==> src/rtl/apb_cmd_master_pkg.sv <==
// Shared state encoding, command record and register offsets for the APB command master.
package apb_cmd_master_pkg;

  typedef logic [1:0] apb_state_t;

  localparam apb_state_t StIdle   = 2'd0;
  localparam apb_state_t StSetup  = 2'd1;
  localparam apb_state_t StAccess = 2'd2;
  localparam apb_state_t StResp   = 2'd3;

  typedef struct packed {
    logic        write;
    logic [31:0] addr;
    logic [31:0] wdata;
  } apb_cmd_t;

  // Register offsets within one I2S_top instance.
  localparam logic [31:0] CTRL_OFS   = 32'h0;
  localparam logic [31:0] TXDATA_OFS = 32'h4;
  localparam logic [31:0] RXDATA_OFS = 32'h8;

endpackage

==> src/rtl/apb_cmd_master_if.sv <==
// Command/response handshake plus APB bus bundle; master is the initiator's view.
interface apb_cmd_master_if #(
  parameter int unsigned ADDR_W = 32,
  parameter int unsigned DATA_W = 32
);

  logic              cmd_valid;
  logic              cmd_ready;
  logic              cmd_write;
  logic [ADDR_W-1:0] cmd_addr;
  logic [DATA_W-1:0] cmd_wdata;

  logic              rsp_valid;
  logic              rsp_ready;
  logic [DATA_W-1:0] rsp_rdata;
  logic              rsp_err;
  logic              rsp_timeout;

  logic              psel;
  logic              penable;
  logic              pwrite;
  logic [ADDR_W-1:0] paddr;
  logic [DATA_W-1:0] pwdata;
  logic [DATA_W-1:0] prdata;
  logic              pready;
  logic              pslverr;

  modport master (
    input  cmd_valid, cmd_write, cmd_addr, cmd_wdata, rsp_ready, prdata, pready, pslverr,
    output cmd_ready, rsp_valid, rsp_rdata, rsp_err, rsp_timeout,
    output psel, penable, pwrite, paddr, pwdata
  );

  modport slave (
    output cmd_valid, cmd_write, cmd_addr, cmd_wdata, rsp_ready, prdata, pready, pslverr,
    input  cmd_ready, rsp_valid, rsp_rdata, rsp_err, rsp_timeout,
    input  psel, penable, pwrite, paddr, pwdata
  );

endinterface

==> src/rtl/apb_cmd_master_wait_timer.sv <==
// Saturating ACCESS-phase wait counter; tc_o flags the last cycle allowed before abort.
module apb_cmd_master_wait_timer #(
  parameter int unsigned TIMEOUT = 16
) (
  input  logic pclk_i,
  input  logic preset_i,
  input  logic clr_i,
  input  logic en_i,
  output logic tc_o
);

  localparam int unsigned CntW = $clog2(TIMEOUT + 1);

  logic [CntW-1:0] cnt_q, cnt_d;

  always_comb begin
    cnt_d = cnt_q;
    if (clr_i) begin
      cnt_d = '0;
    end else if (en_i && (cnt_q != CntW'(TIMEOUT))) begin
      cnt_d = cnt_q + CntW'(1);
    end
  end

  always_ff @(posedge pclk_i) begin
    if (preset_i) begin
      cnt_q <= '0;
    end else begin
      cnt_q <= cnt_d;
    end
  end

  assign tc_o = (cnt_q == CntW'(TIMEOUT - 1));

endmodule

==> src/rtl/apb_cmd_master.sv <==
// Single-outstanding APB initiator: command in, SETUP/ACCESS transfer, response out.
module apb_cmd_master
  import apb_cmd_master_pkg::*;
#(
  parameter int unsigned ADDR_W  = 32,
  parameter int unsigned DATA_W  = 32,
  parameter int unsigned TIMEOUT = 16
) (
  input  logic             pclk_i,
  input  logic             preset_i,
  apb_cmd_master_if.master bus_io
);

  apb_state_t        state_q, state_d;
  logic [ADDR_W-1:0] paddr_q, paddr_d;
  logic [DATA_W-1:0] pwdata_q, pwdata_d;
  logic              pwrite_q, pwrite_d;
  logic [DATA_W-1:0] rsp_rdata_q, rsp_rdata_d;
  logic              rsp_err_q, rsp_err_d;
  logic              rsp_timeout_q, rsp_timeout_d;
  logic              timer_tc;

  apb_cmd_master_wait_timer #(
    .TIMEOUT(TIMEOUT)
  ) u_wait_timer (
    .pclk_i  (pclk_i),
    .preset_i(preset_i),
    .clr_i   (state_q == StSetup),
    .en_i    (state_q == StAccess),
    .tc_o    (timer_tc)
  );

  always_comb begin
    state_d       = state_q;
    paddr_d       = paddr_q;
    pwdata_d      = pwdata_q;
    pwrite_d      = pwrite_q;
    rsp_rdata_d   = rsp_rdata_q;
    rsp_err_d     = rsp_err_q;
    rsp_timeout_d = rsp_timeout_q;
    case (state_q)
      StIdle: begin
        if (bus_io.cmd_valid) begin
          paddr_d  = bus_io.cmd_addr;
          pwrite_d = bus_io.cmd_write;
          pwdata_d = bus_io.cmd_write ? bus_io.cmd_wdata : '0;
          state_d  = StSetup;
        end
      end
      StSetup: state_d = StAccess;
      StAccess: begin
        // pready takes priority over a timeout landing on the same edge.
        if (bus_io.pready) begin
          rsp_rdata_d   = pwrite_q ? '0 : bus_io.prdata;
          rsp_err_d     = bus_io.pslverr;
          rsp_timeout_d = 1'b0;
          state_d       = StResp;
        end else if (timer_tc) begin
          rsp_rdata_d   = '0;
          rsp_err_d     = 1'b1;
          rsp_timeout_d = 1'b1;
          state_d       = StResp;
        end
      end
      StResp: begin
        if (bus_io.rsp_ready) begin
          state_d = StIdle;
        end
      end
      default: state_d = StIdle;
    endcase
  end

  always_ff @(posedge pclk_i) begin
    if (preset_i) begin
      state_q       <= StIdle;
      paddr_q       <= '0;
      pwdata_q      <= '0;
      pwrite_q      <= 1'b0;
      rsp_rdata_q   <= '0;
      rsp_err_q     <= 1'b0;
      rsp_timeout_q <= 1'b0;
    end else begin
      state_q       <= state_d;
      paddr_q       <= paddr_d;
      pwdata_q      <= pwdata_d;
      pwrite_q      <= pwrite_d;
      rsp_rdata_q   <= rsp_rdata_d;
      rsp_err_q     <= rsp_err_d;
      rsp_timeout_q <= rsp_timeout_d;
    end
  end

  assign bus_io.cmd_ready   = (state_q == StIdle);
  assign bus_io.psel        = (state_q == StSetup) || (state_q == StAccess);
  assign bus_io.penable     = (state_q == StAccess);
  assign bus_io.pwrite      = pwrite_q;
  assign bus_io.paddr       = paddr_q;
  assign bus_io.pwdata      = pwdata_q;
  assign bus_io.rsp_valid   = (state_q == StResp);
  assign bus_io.rsp_rdata   = rsp_rdata_q;
  assign bus_io.rsp_err     = rsp_err_q;
  assign bus_io.rsp_timeout = rsp_timeout_q;

endmodule

==> src/flat_wrapper.sv <==
// flat-port wrapper written by rule: the top's interface ports become plain ports
module apb_cmd_master_flat import apb_cmd_master_pkg::*;
#(
  parameter int unsigned ADDR_W  = 32,
  parameter int unsigned DATA_W  = 32,
  parameter int unsigned TIMEOUT = 16
)
  (pclk_i, preset_i, bus_io_cmd_valid, bus_io_cmd_write, bus_io_cmd_addr, bus_io_cmd_wdata, bus_io_rsp_ready, bus_io_prdata, bus_io_pready, bus_io_pslverr, bus_io_cmd_ready, bus_io_rsp_valid, bus_io_rsp_rdata, bus_io_rsp_err, bus_io_rsp_timeout, bus_io_psel, bus_io_penable, bus_io_pwrite, bus_io_paddr, bus_io_pwdata);
  apb_cmd_master_if #(.ADDR_W(ADDR_W), .DATA_W(DATA_W)) bus_io_i ();
  input  logic pclk_i;
  input  logic preset_i;
  input wire logic [$bits(bus_io_i.cmd_valid)-1:0] bus_io_cmd_valid;
  input wire logic [$bits(bus_io_i.cmd_write)-1:0] bus_io_cmd_write;
  input wire logic [$bits(bus_io_i.cmd_addr)-1:0] bus_io_cmd_addr;
  input wire logic [$bits(bus_io_i.cmd_wdata)-1:0] bus_io_cmd_wdata;
  input wire logic [$bits(bus_io_i.rsp_ready)-1:0] bus_io_rsp_ready;
  input wire logic [$bits(bus_io_i.prdata)-1:0] bus_io_prdata;
  input wire logic [$bits(bus_io_i.pready)-1:0] bus_io_pready;
  input wire logic [$bits(bus_io_i.pslverr)-1:0] bus_io_pslverr;
  output wire logic [$bits(bus_io_i.cmd_ready)-1:0] bus_io_cmd_ready;
  output wire logic [$bits(bus_io_i.rsp_valid)-1:0] bus_io_rsp_valid;
  output wire logic [$bits(bus_io_i.rsp_rdata)-1:0] bus_io_rsp_rdata;
  output wire logic [$bits(bus_io_i.rsp_err)-1:0] bus_io_rsp_err;
  output wire logic [$bits(bus_io_i.rsp_timeout)-1:0] bus_io_rsp_timeout;
  output wire logic [$bits(bus_io_i.psel)-1:0] bus_io_psel;
  output wire logic [$bits(bus_io_i.penable)-1:0] bus_io_penable;
  output wire logic [$bits(bus_io_i.pwrite)-1:0] bus_io_pwrite;
  output wire logic [$bits(bus_io_i.paddr)-1:0] bus_io_paddr;
  output wire logic [$bits(bus_io_i.pwdata)-1:0] bus_io_pwdata;
  assign bus_io_i.cmd_valid = bus_io_cmd_valid;
  assign bus_io_i.cmd_write = bus_io_cmd_write;
  assign bus_io_i.cmd_addr = bus_io_cmd_addr;
  assign bus_io_i.cmd_wdata = bus_io_cmd_wdata;
  assign bus_io_i.rsp_ready = bus_io_rsp_ready;
  assign bus_io_i.prdata = bus_io_prdata;
  assign bus_io_i.pready = bus_io_pready;
  assign bus_io_i.pslverr = bus_io_pslverr;
  assign bus_io_cmd_ready = bus_io_i.cmd_ready;
  assign bus_io_rsp_valid = bus_io_i.rsp_valid;
  assign bus_io_rsp_rdata = bus_io_i.rsp_rdata;
  assign bus_io_rsp_err = bus_io_i.rsp_err;
  assign bus_io_rsp_timeout = bus_io_i.rsp_timeout;
  assign bus_io_psel = bus_io_i.psel;
  assign bus_io_penable = bus_io_i.penable;
  assign bus_io_pwrite = bus_io_i.pwrite;
  assign bus_io_paddr = bus_io_i.paddr;
  assign bus_io_pwdata = bus_io_i.pwdata;
  apb_cmd_master #(.ADDR_W(ADDR_W), .DATA_W(DATA_W), .TIMEOUT(TIMEOUT)) u_core (.pclk_i(pclk_i), .preset_i(preset_i), .bus_io(bus_io_i));
endmodule
==> config.mk <==
export PLATFORM = asap7
export DESIGN_NAME = apb_cmd_master_flat
export DESIGN_NICKNAME = d
export VERILOG_FILES = /design/src/rtl/apb_cmd_master_pkg.sv /design/src/rtl/apb_cmd_master_if.sv /design/src/rtl/apb_cmd_master_wait_timer.sv /design/src/rtl/apb_cmd_master.sv /design/src/flat_wrapper.sv
export SDC_FILE = /design/constraint.sdc
export NUM_CORES = 1
export LEC_CHECK = 0
export BUFFER_PORTS_ARGS = -buffer_cell BUFx4_ASAP7_75t_R
export CAP_MARGIN = 20
export CORE_ASPECT_RATIO = 0.7
export CORE_MARGIN = 1
export CORE_UTILIZATION = 35
export CORNER = TC
export DETAILED_ROUTE_END_ITERATION = 10
export SETUP_SLACK_MARGIN = 5.0
export SLEW_MARGIN = 15
export SYNTH_ARGS = -nofsm -noshare
export SYNTH_HDL_FRONTEND = slang
export SYNTH_SLANG_ARGS = --single-unit
==> constraint.sdc <==
# times in ps, capacitances in fF
create_clock -name pclk_i -period 255 [get_ports pclk_i]
set_clock_uncertainty 15 [all_clocks]
set_input_delay 0 -clock pclk_i [delete_from_list [all_inputs] [get_ports pclk_i]]
set_output_delay 0 -clock pclk_i [all_outputs]
set_load 2 [all_outputs]
Word-level counts from Yosys, hierarchy flattened
Cells that the tools add are included.
{ "classes": {"reduce_logical": 8, "mux": 12, "n_eq_ne": 8, "n_addsub": 1} }
{ "ops": {"columns": ["operator", "count"], "rows": [
  ["$mux 32", 4],
  ["$mux 2", 4],
  ["$pmux 2 s4", 1],
  ["$add 5x1->5 const B", 1],
  ["$eq 5x4->1 const B", 1],
  ["$ne 5x5->1 const B", 1],
  ["$eq 2x2->1 const B", 2],
  ["$ne 2x2->1 const B", 2],
  ["$reduce_and 2->1", 2],
  ["$mux 1", 3],
  ["$ne 3x2->1 const B", 1],
  ["$reduce_and 3->1", 1],
  ["$eq 2x1->1 const B", 1],
  ["$logic_not 2->1", 1],
  ["$reduce_bool 2->1", 1],
  ["$reduce_or 2->1", 1],
  ["$logic_and 1x1->1", 1],
  ["$logic_or 1x1->1", 1]
]} }
{ "word_totals": {"regBits": 106} }

Longest topological paths before layout
Gate-level depths: netlist of the first run.
{ "depth": {"word_depth": 4, "ltp_mapped": 7, "depth_no_buf": 5} }

Cells and area by module
A second synthesis of the first run with hierarchy kept.
{ "hier_totals": {"hier_cells": 598, "area_unflattened_um2": 76.778} }
{ "modules_own_cells": {"columns": ["mod", "area_each_um2", "cells_per_inst", "seq_area_each_um2", "n_inst"], "rows": [
  ["apb_cmd_master", 72.244, 562, 29.452, 1],
  ["apb_cmd_master_wait_timer", 4.534, 36, 1.458, 1]
]} }

Worst setup path after synthesis of the first run
Ideal clock, no wire load.
{ "synth_timing": {"kind": "reg-to-reg", "start": "reg u_core.state_q[1]", "end": "reg u_core.rsp_rdata_q[16], in the netlist u_core.bus_io.rsp_rdata[16]", "t_required_ps": 222.9, "stages_incl_launch_ff": 8, "path_buffers": 2, "arrival_ps": 237.1, "slack_ps": -14.1, "synth_period_minus_slack_ps": 269.1, "path_cell_list": "DFFHQNx1 > INVx2 > NAND2x1 > INVx1 > BUFx3 > BUFx2 > AND4x1 > AO21x2"} }
{ "synth_between": {"elab_chain_cells": 2} }
{ "synth_lines": {"columns": ["element", "line", "rtl"], "rows": [
  ["start, declared", "apb_cmd_master.sv:14", "apb_state_t state_q, state_d;"],
  ["start signal, assigned", "apb_cmd_master.sv:76", "state_q <= StIdle;"],
  ["start signal, assigned", "apb_cmd_master.sv:84", "state_q <= state_d;"],
  ["$eq 2x2->1", "apb_cmd_master.sv:41", "case (state_q)"],
  ["$reduce_and 2->1 (no source line)", null, null],
  ["end signal, assigned", "apb_cmd_master.sv:88", "rsp_rdata_q <= rsp_rdata_d;"],
  ["end, declared", "apb_cmd_master.sv:18", "logic [DATA_W-1:0] rsp_rdata_q, rsp_rdata_d;"]
]} }
No other way between the ends.
A chain may end at the register's enable or synchronous reset.

Final worst setup path of the first run
{ "layout_timing": {"start": "reg u_core.state_q[0]", "end": "reg u_core.u_wait_timer.cnt_q[3]"} }
{ "layout_between": {"elab_chain_cells": 2, "elab_cells_between_ends": 4, "classes_between": "eq/ne (2); reduce/logical (2)"} }
{ "layout_lines": {"columns": ["element", "line", "rtl"], "rows": [
  ["$eq 2x1->1 / $eq 2x2->1 (equally long branches)", "apb_cmd_master.sv:28, apb_cmd_master.sv:29", null],
  ["$reduce_or 2->1 (no source line) / $logic_and 1x1->1 (equally long branches)", null, null],
  ["end signal, assigned", "apb_cmd_master_wait_timer.sv:29", "cnt_q <= cnt_d;"],
  ["end, declared", "apb_cmd_master_wait_timer.sv:14", "logic [CntW-1:0] cnt_q, cnt_d;"]
]} }
Several ways; a longest one is shown, not always the timed one.

==> results of run 1 <==
## path summary, 6_finish.rpt
path                                from                           end  slack [ps]  cells past startpoint
max                    u_core.state_q[0]  u_core.u_wait_timer.cnt_q[3]           5                      5
min                  bus_io_cmd_addr[25]       u_core.bus_io.paddr[25]           3                      5
max reg2reg            u_core.state_q[0]  u_core.u_wait_timer.cnt_q[3]           5                      5
min reg2reg  u_core.bus_io.rsp_rdata[31]   u_core.bus_io.rsp_rdata[31]          59                      2
## cell families after synthesis
logic type | share of synthesized area, %
AOI/OAI and AO/OA | 16.3
xor gates and xnor gates | 0.945
buffers and inverters | 12.6
DFF | 45.5
and+or+nand+nor | 24.6
## routing by layer
layer	track usage (%)	vias to the layer above	share of wire (%)
M4	3.20	153	7.2
M7	0	-	0
M6	0	0	0
M5	3.20	0	5.9
M3	17.6	398	51
M1	-	2779	-
M2	18.4	3456	36
## critical path: stages, from the launching register on
cell and delay, ps:
DFFHQNx1 78, BUFx3 32, INVx1 8, OR5x2 55, XOR2x2 34, AND2x2 19
## layout make-up
type	instances	area, sq um	share of cell area, %
flip-flops and latches	106	30.9	26.6
inverters	106	4.71	4.06
multi-input cells	294	28.7	24.8
well taps	84	2.45	2.11
clock buffers	12	1.59	1.37
repair buffers	542	47.3	40.8
clock inverters	4	0.365	0.314
## per-stage QoR
stage / cells / instance area (sq um) / TNS, ps / total power [mW] / setup slack [ps]
6_report: 1148 / 116 / 0 / 1.21 / 5.35
5_1_grt: 1148 / 116 / -9.53 / 1.24 / -4.56
4_1_cts: 1009 / 105 / 0 / 1.16 / 4.23
3_5_place_dp: 820 / 90.2 / 0 / 0.832 / 6.35
3_3_place_gp: 820 / 90.2 / 0 / 0.830 / 6.21
2_1_floorplan: 549 / 68.1 / -172 / 0.726 / -8.48
## repair_timing
item / CTS / global route
setup buffers: 2 / 3
hold endpoints to repair: 101 / 99
hold buffers: 170 / 133
gates cloned: 1 / 3
endpoints found under the setup margin: 4 / 78
pin swaps: 1 / 9
gates resized for setup: 4 / 23
## state kept, by name, summed over array words and instances, names as in the netlist
| register | cells |
|---|---|
| u_core.bus_io.rsp_rdata | 32 |
| u_core.state_q | 2 |
| u_core.bus_io.rsp_err | 1 |
| u_core.u_wait_timer.cnt_q | 5 |
| u_core.bus_io.paddr | 32 |
| u_core.bus_io.pwdata | 32 |
| u_core.bus_io.rsp_timeout | 1 |
| u_core.bus_io.pwrite | 1 |
## synth_stat cells, types with 2 or more instances
cell type | instances | share of area [%]
OR3x1 | 2 | 0.26
AND4x1 | 33 | 5.0
AO21x2 | 30 | 4.5
DFFHQNx1 | 106 | 46
INVx2 | 2 | 0.17
NOR2x1 | 35 | 4.5
INVx1 | 104 | 6.7
XOR2x2 | 2 | 0.47
AND2x2 | 37 | 4.8
XNOR2x2 | 2 | 0.47
BUFx3 | 4 | 0.52
AND3x1 | 36 | 4.6
BUFx2 | 31 | 3.3
OAI21x1 | 2 | 0.34
AO21x1 | 35 | 4.5
NAND2x1 | 3 | 0.39
BUFx6f | 7 | 1.5
OA211x2 | 34 | 5.8
OR2x2 | 33 | 4.3
## power groups by stage
stage | registers, mW | logic [mW] | clock network (mW)
after global placement | 0.559 | 0.271 | 0
after detailed placement | 0.559 | 0.273 | 0
after floorplan | 0.558 | 0.168 | 0
after global routing | 0.539 | 0.386 | 0.316
final | 0.538 | 0.371 | 0.298
after CTS | 0.538 | 0.321 | 0.304
==> results.ini, run 1 <==
[status]
outcome=complete, no violations

[die]
die_width_um=18.6
initial_core_util_pct=36.1
die_h_um=13.7
rows=42
die_area_sq_um=255
pin_count=206
coreArea_sq_um=188

[hold_path]
hold_class=in2reg

[routing]
wl_per_cell_um=1.78
wl_m2_um=743
drtIter0Drc=134
first_pass_iters=4
vias_per_cell=5.91
wl_um=2050
route.m3.wl_um=1030
dr_wl_m4_um=148
via_count=6786
antenna_left=0
drc=0

[finish]
final.fill_count=858
final_nets=1162
final_common_cell=BUFx2
area_growth_pct=71.0
final_core_util_pct=61.8
drive_above_1_share_pct=66.4
antenna_cells=0
final_cell_mix=BUFx2 (303), BUFx4 (213), DFFHQNx1 (106), INVx1 (103), AND2x2 (36)

[clock_network]
cts_root_buffer=BUFx4
cts.clk_slew.worst_paths_ps=34
cts_max_level=3
cts_buffers=9
cts_buffer_depth=2
cts_tree=done
clk_latency_ps=67
clock_sinks=106

[synth]
synth-seq-cells=106
syn_inst=549
synth_ff_type=DFFHQNx1
avgSynthCellArea_sq_um=0.124
synth-seq-area-share_pct=45.5
yosys_warnings=1
syn_area_sq_um=67.9
async_flop_share_pct=0
synth.distinct_cells=30
synth_nets=652

[power_and_ir_drop]
p_seq_share_pct=44.6
sw_frac_of_total_pct=27.0
clkPwrFrac_pct=24.7
vdd_drop_max_v=0.00569
p_per_area_nw_per_um2=10400
leakage_nw=123
switchingPower_mw=0.325
cellInternalPower_mw=0.881
combinationalPowerShare_pct=30.7

[sta]
tightest_slew_ps=138
slew_headroom_pct=56.8
drv_slew=0
setup_viol=0
hold_viol=0
fin_crit_ps=250
rsz0062_at_grt=yes
timing.fmax_ghz=4.01
fin_crit_sh_pct=97.9
hold_ws_ps=3.34

[setup_path]
crit_fanout=4
cp.required_ps=299
end_kind=register
path_class=reg2reg
startpoint_type=register
crit_arrival_ps=293

[place]
numPortBuffers=205
place_hpwl_um=1250
finalWeightedCongestion=0.540

[global_routing]
grt-ovfl-total=0
grt_first_pass_wirelength_um=2880
first_global_vias=6189
grt_max_degree=69
gr-usage-all-layers_pct=8.70

[job]
cap_violations=0

Note: power is estimated with default switching activity, not from simulation.
==> inputs of run 2 (changes only) <==
RECOVER_POWER = 100   (was not set)
==> run 2 against run 1 <==
  * Via count about the same
  * Utilization about the same
  * Setup slack better by 0.079 ps
  * Clock power about the same
  * Count of clock-buffer cells in the layout unchanged
  * Die area unchanged
  * Non-clock buffer count unchanged
  * Critical path type unchanged
==> results.ini, run 2 (synthesized netlist as in run 1, its figures left out) <==
[global_routing]
gr-usage-all-layers_pct=8.70
grt_max_degree=69
first_global_vias=6189
grt-ovfl-total=0
grt_first_pass_wirelength_um=2880

[die]
coreArea_sq_um=188
die_area_sq_um=255
die_h_um=13.7
initial_core_util_pct=36.1
pin_count=206
rows=42
die_width_um=18.6

[sta]
setup_viol=0
hold_viol=0
tns_ps=0
fin_ws_ps=5.43
drv_slew=0
hold_ws_ps=3.34
tightest_slew_ps=138
fin_crit_sh_pct=97.9
rsz0062_at_grt=yes
fin_crit_ps=250
timing.fmax_ghz=4.01
slew_headroom_pct=56.8

[clock_network]
cts_buffers=9
clock_sinks=106
clk_latency_ps=67
cts_max_level=3
cts_buffer_depth=2
cts_tree=done
cts_root_buffer=BUFx4
cts.clk_slew.worst_paths_ps=34

[routing]
dr_wl_m4_um=147
drc=0
wl_um=2050
antenna_left=0
drtIter0Drc=134
route.m3.wl_um=1030
vias_per_cell=5.92
wl_m2_um=744
first_pass_iters=4
wl_per_cell_um=1.78
via_count=6791

[hold_path]
min_to=u_core.bus_io.paddr[25]
hp-start=bus_io_cmd_addr[25]
min_path_cells=5
hold_class=in2reg

[finish]
final_common_cell=BUFx2
final_cell_mix=BUFx2 (304), BUFx4 (213), DFFHQNx1 (106), INVx1 (103), AND2x2 (36)
final_nets=1162
final.fill_count=859
area_growth_pct=70.9
drive_above_1_share_pct=66.4
antenna_cells=0

[place]
dp_slack_ps=6.35
place_hpwl_um=1250
finalWeightedCongestion=0.540
numPortBuffers=205

[setup_path]
r2r_start=u_core.state_q[0]
rrSetupSlack_ps=5
r2r_cells=5
crit_arrival_ps=293
end_kind=register
path_class=reg2reg
r2r-end=u_core.u_wait_timer.cnt_q[3]
cp.required_ps=299
crit_fanout=4
startpoint_type=register

[power_and_ir_drop]
vdd_drop_max_v=0.00569
leakage_nw=122
finalPower_mw=1.21
p_per_area_nw_per_um2=10400

[job]
cap_violations=0

[status]
outcome=complete, no violations

-- run 2: cell types whose count changed in the layout (fill, tap and decap cells not counted) --
cell	change
BUFx3	-1
BUFx2	+1
-- run 2: how the worst max path moves through the flow --
stage,start,endpoint,slack (ps),cells past startpoint
after floorplan,u_core.u_wait_timer.cnt_q[0],u_core.bus_io.rsp_err,-8,6
after global placement,u_core.state_q[1],u_core.bus_io.pwdata[29],6,6
after detailed placement,u_core.state_q[1],u_core.bus_io.pwdata[29],6,6
after CTS,u_core.state_q[1],bus_io_psel,4,4
after global routing,u_core.state_q[1],u_core.bus_io.pwdata[3],-5,6
final,u_core.state_q[0],u_core.u_wait_timer.cnt_q[3],5,5
-- run 2: through the flow --
stage	cells	utilization, %	cell area, sq um
2_1_floorplan	549	-	68.1
3_3_place_gp	820	48.0	90.2
3_5_place_dp	820	48.0	90.2
4_1_cts	1009	55.9	105
5_1_grt	1148	61.7	116
6_report	1148	61.7	116
-- run 2: final cells by class --
class	instances	area (sq um)	area share (%)
Tap cell	84	2.45	2.11
Clock inverter	4	0.365	0.314
Inverter	106	4.71	4.06
Multi-Input combinational cell	294	28.7	24.8
Timing Repair Buffer	542	47.3	40.8
Sequential cell	106	30.9	26.6
Clock buffer	12	1.59	1.37
-- run 2: where the power goes --
| part | total, mW | switching [mW] | internal, mW |
|---|---|---|---|
| Sequential | 0.538 | 0.00983 | 0.528 |
| Combinational | 0.370 | 0.143 | 0.227 |
| Clock | 0.298 | 0.172 | 0.126 |
-- run 2: per-layer routing --
metal / vias to the layer above / GRT usage, % / part of all wire [%]
M7: - / 0 / 0
M2: 3463 / 18.4 / 36
M6: 0 / 0 / 0
M4: 153 / 3.20 / 7.2
M5: 0 / 3.20 / 5.9
M1: 2779 / - / -
M3: 396 / 17.6 / 50
-- run 2: timing repair --
item	CTS	global route
setup buffers	2	3
gates resized for setup	4	23
hold buffers	170	133
endpoints found under the setup margin	4	78
cloned	1	3
hold endpoints to repair	101	99
pin swaps	1	9
-- run 2: critical path, stage by stage, from the launching register on --
cell      delay (ps)
DFFHQNx1          78
BUFx3             32
INVx1              8
OR5x2             55
XOR2x2            34
AND2x2            19
==> inputs of run 3 (changes only) <==
SYNTH_HIERARCHICAL = 1   (was not set)
SYNTH_MINIMUM_KEEP_SIZE = 0   (was not set)
==> run 3 against run 2 <==
  * Sequential share of layout area shrank 1.6 points
  * Worst hold slack lost 2.5 ps
  * Critical endpoint is now u_core/bus_io.rsp_rdata[25]
  * Largest power group unchanged
  * Non-clock buffer count shrank 24
==> results.ini, run 3 <==
[clock_network]
cts.clk_slew.worst_paths_ps=30
cts_max_level=3
cts_tree=done
clk_latency_ps=66
cts_buffers=9
cts_root_buffer=BUFx4
cts_buffer_depth=2
clock_sinks=106

[sta]
drv_slew=0
setup_viol=0
hold_viol=0
rsz0062_at_grt=yes
fin_crit_sh_pct=98.7
slew_headroom_pct=62.6
fin_crit_ps=252
fin_ws_ps=3.19
timing.fmax_ghz=3.97
tightest_slew_ps=120
hold_ws_ps=0.854

[die]
pin_count=206
die_area_sq_um=284
die_width_um=19.7
initial_core_util_pct=35.8
coreArea_sq_um=215
die_h_um=14.4
rows=45

[synth]
avgSynthCellArea_sq_um=0.128
synth_comb_area_leader=compound AO/OA/AOI/OAI gates
synthSimpleGateAreaFrac_pct=22.2
synth.most_common_cell=INVx1
synth.largest_area_cell=DFFHQNx1
syn_area_sq_um=76.8
synth-seq-cells=106
syn_inst=598
synth-compound-area-share_pct=24.1
synth_nets=701
synth_area_leaders=DFFHQNx1 (40%), OA31x2 (9.4%), AND3x1 (7.5%)
synthTopCellsByCount=INVx1 (108), DFFHQNx1 (106), AND3x1 (66)
synth.distinct_cells=29
synth_xor_area_share_pct=0
yosys_warnings=34
synthAdderAreaFrac_pct=0
async_flop_share_pct=0
synth_ff_type=DFFHQNx1
synth-seq-area-share_pct=40.3
synth.top_cell.area_share_pct=40.3

[routing]
wl_per_cell_um=1.79
first_pass_iters=4
drc=0
vias_per_cell=5.96
antenna_left=0
wl_um=2100
via_count=6972
drtIter0Drc=163

[global_routing]
grt_first_pass_wirelength_um=3120
first_global_vias=6743
grt_max_degree=56
grt-ovfl-total=0
gr-usage-all-layers_pct=8.31

[setup_path]
startpoint_type=register
r2r_cells=6
cp.required_ps=295
path_class=reg2reg
crit_arrival_ps=292
crit_fanout=22
end_kind=register

[finish]
final_common_cell=BUFx2
final_cell_mix=BUFx2 (274), BUFx4 (213), INVx1 (106), DFFHQNx1 (105), AND3x1 (66)
final_nets=1179
drive_above_1_share_pct=66.7
area_growth_pct=61.0
final.fill_count=1018
antenna_cells=0

[hold_path]
hold_class=in2reg
min_path_cells=6

[place]
place_hpwl_um=1380
finalWeightedCongestion=0.543
dp_slack_ps=1.54
numPortBuffers=205

[power_and_ir_drop]
vdd_drop_max_v=0.00436
leakage_nw=133
p_per_area_nw_per_um2=10200

[status]
outcome=complete, no violations

[job]
cap_violations=0

==> run 3: changes by cell type after synthesis, moves of 3 or more <==
cell     previous run  this run
AND4x1             33         0
BUFx12f             1         5
BUFx2              31        16
AO21x2             30         2
OA21x2              1        33
AND3x1             36        66
OA31x2              0        33
BUFx3               4        25
INVx1             104       108
BUFx6f              7         4
OA211x2            34        37
==> run 3: critical path, cell delays in order, from the launching register on <==
cell	delay, ps
DFFHQNx1	59
INVx1	12
OR5x1	46
INVx2	14
OA211x2	40
BUFx12f	27
AO21x1	21
==> run 3: area by class of cell <==
| cell class | count | area (sq um) | share of cell area, % |
|---|---|---|---|
| Tap cell | 90 | 2.62 | 2.12 |
| Clock inverter | 2 | 0.175 | 0.142 |
| Timing Repair Buffer | 518 | 47.2 | 38.2 |
| Inverter | 111 | 4.94 | 4.00 |
| Clock buffer | 12 | 1.91 | 1.55 |
| Sequential cell | 106 | 30.9 | 25.0 |
| Multi-Input combinational cell | 330 | 35.8 | 29.0 |
==> run 3: what timing repair did <==
item                                    in CTS  in global routing
endpoints found under the setup margin      10                 91
gates cloned                                 0                  1
gates resized for setup                      3                 21
setup buffers                                3                 10
pin swaps                                    0                 15
hold buffers                               179                 94
hold endpoints to repair                   103                 73
==> run 3: layer usage <==
layer	track usage, %	wire [um]	vias up
M6	0	0	0
M4	3.22	155	143
M3	16.9	1030	341
M5	3.16	120	2
M1	-	-	2890
M2	17.2	787	3596
M7	0	0	-
==> run 3: power by group <==
group / total [mW] / internal [mW] / switching [mW]
Sequential: 0.543 / 0.532 / 0.0105
Combinational: 0.404 / 0.240 / 0.164
Clock: 0.320 / 0.153 / 0.167
==> run 3: path summary, 6_finish.rpt <==
kind         slack, ps                           to                         start
max                  3  u_core/bus_io.rsp_rdata[25]  u_core/u_wait_timer/cnt_q[4]
min                0.9            u_core/state_q[1]              bus_io_rsp_ready
max reg2reg          3  u_core/bus_io.rsp_rdata[25]  u_core/u_wait_timer/cnt_q[4]
min reg2reg         60      u_core/bus_io.paddr[29]       u_core/bus_io.paddr[29]
==> run 3: logic make-up (layout without fill, tap and decap cells) <==
kind of cell | after synthesis | in the layout
simple gates | 189 | 189
flops | 106 | 106
buf+inv | 162 | 643
compound gates | 141 | 141
==> run 3: metrics by stage <==
stage / TNS, ps / total power [mW] / cell area [sq um] / util, % / cells
after floorplan: -0.766 / 0.762 / 77.1 / - / 598
after global placement: 0 / 0.866 / 98.8 / 46.1 / 869
after detailed placement: 0 / 0.868 / 98.8 / 46.1 / 869
after CTS: 0 / 1.22 / 114 / 53.3 / 1065
after global routing: -37.4 / 1.30 / 124 / 57.6 / 1169
final: 0 / 1.27 / 124 / 57.6 / 1169
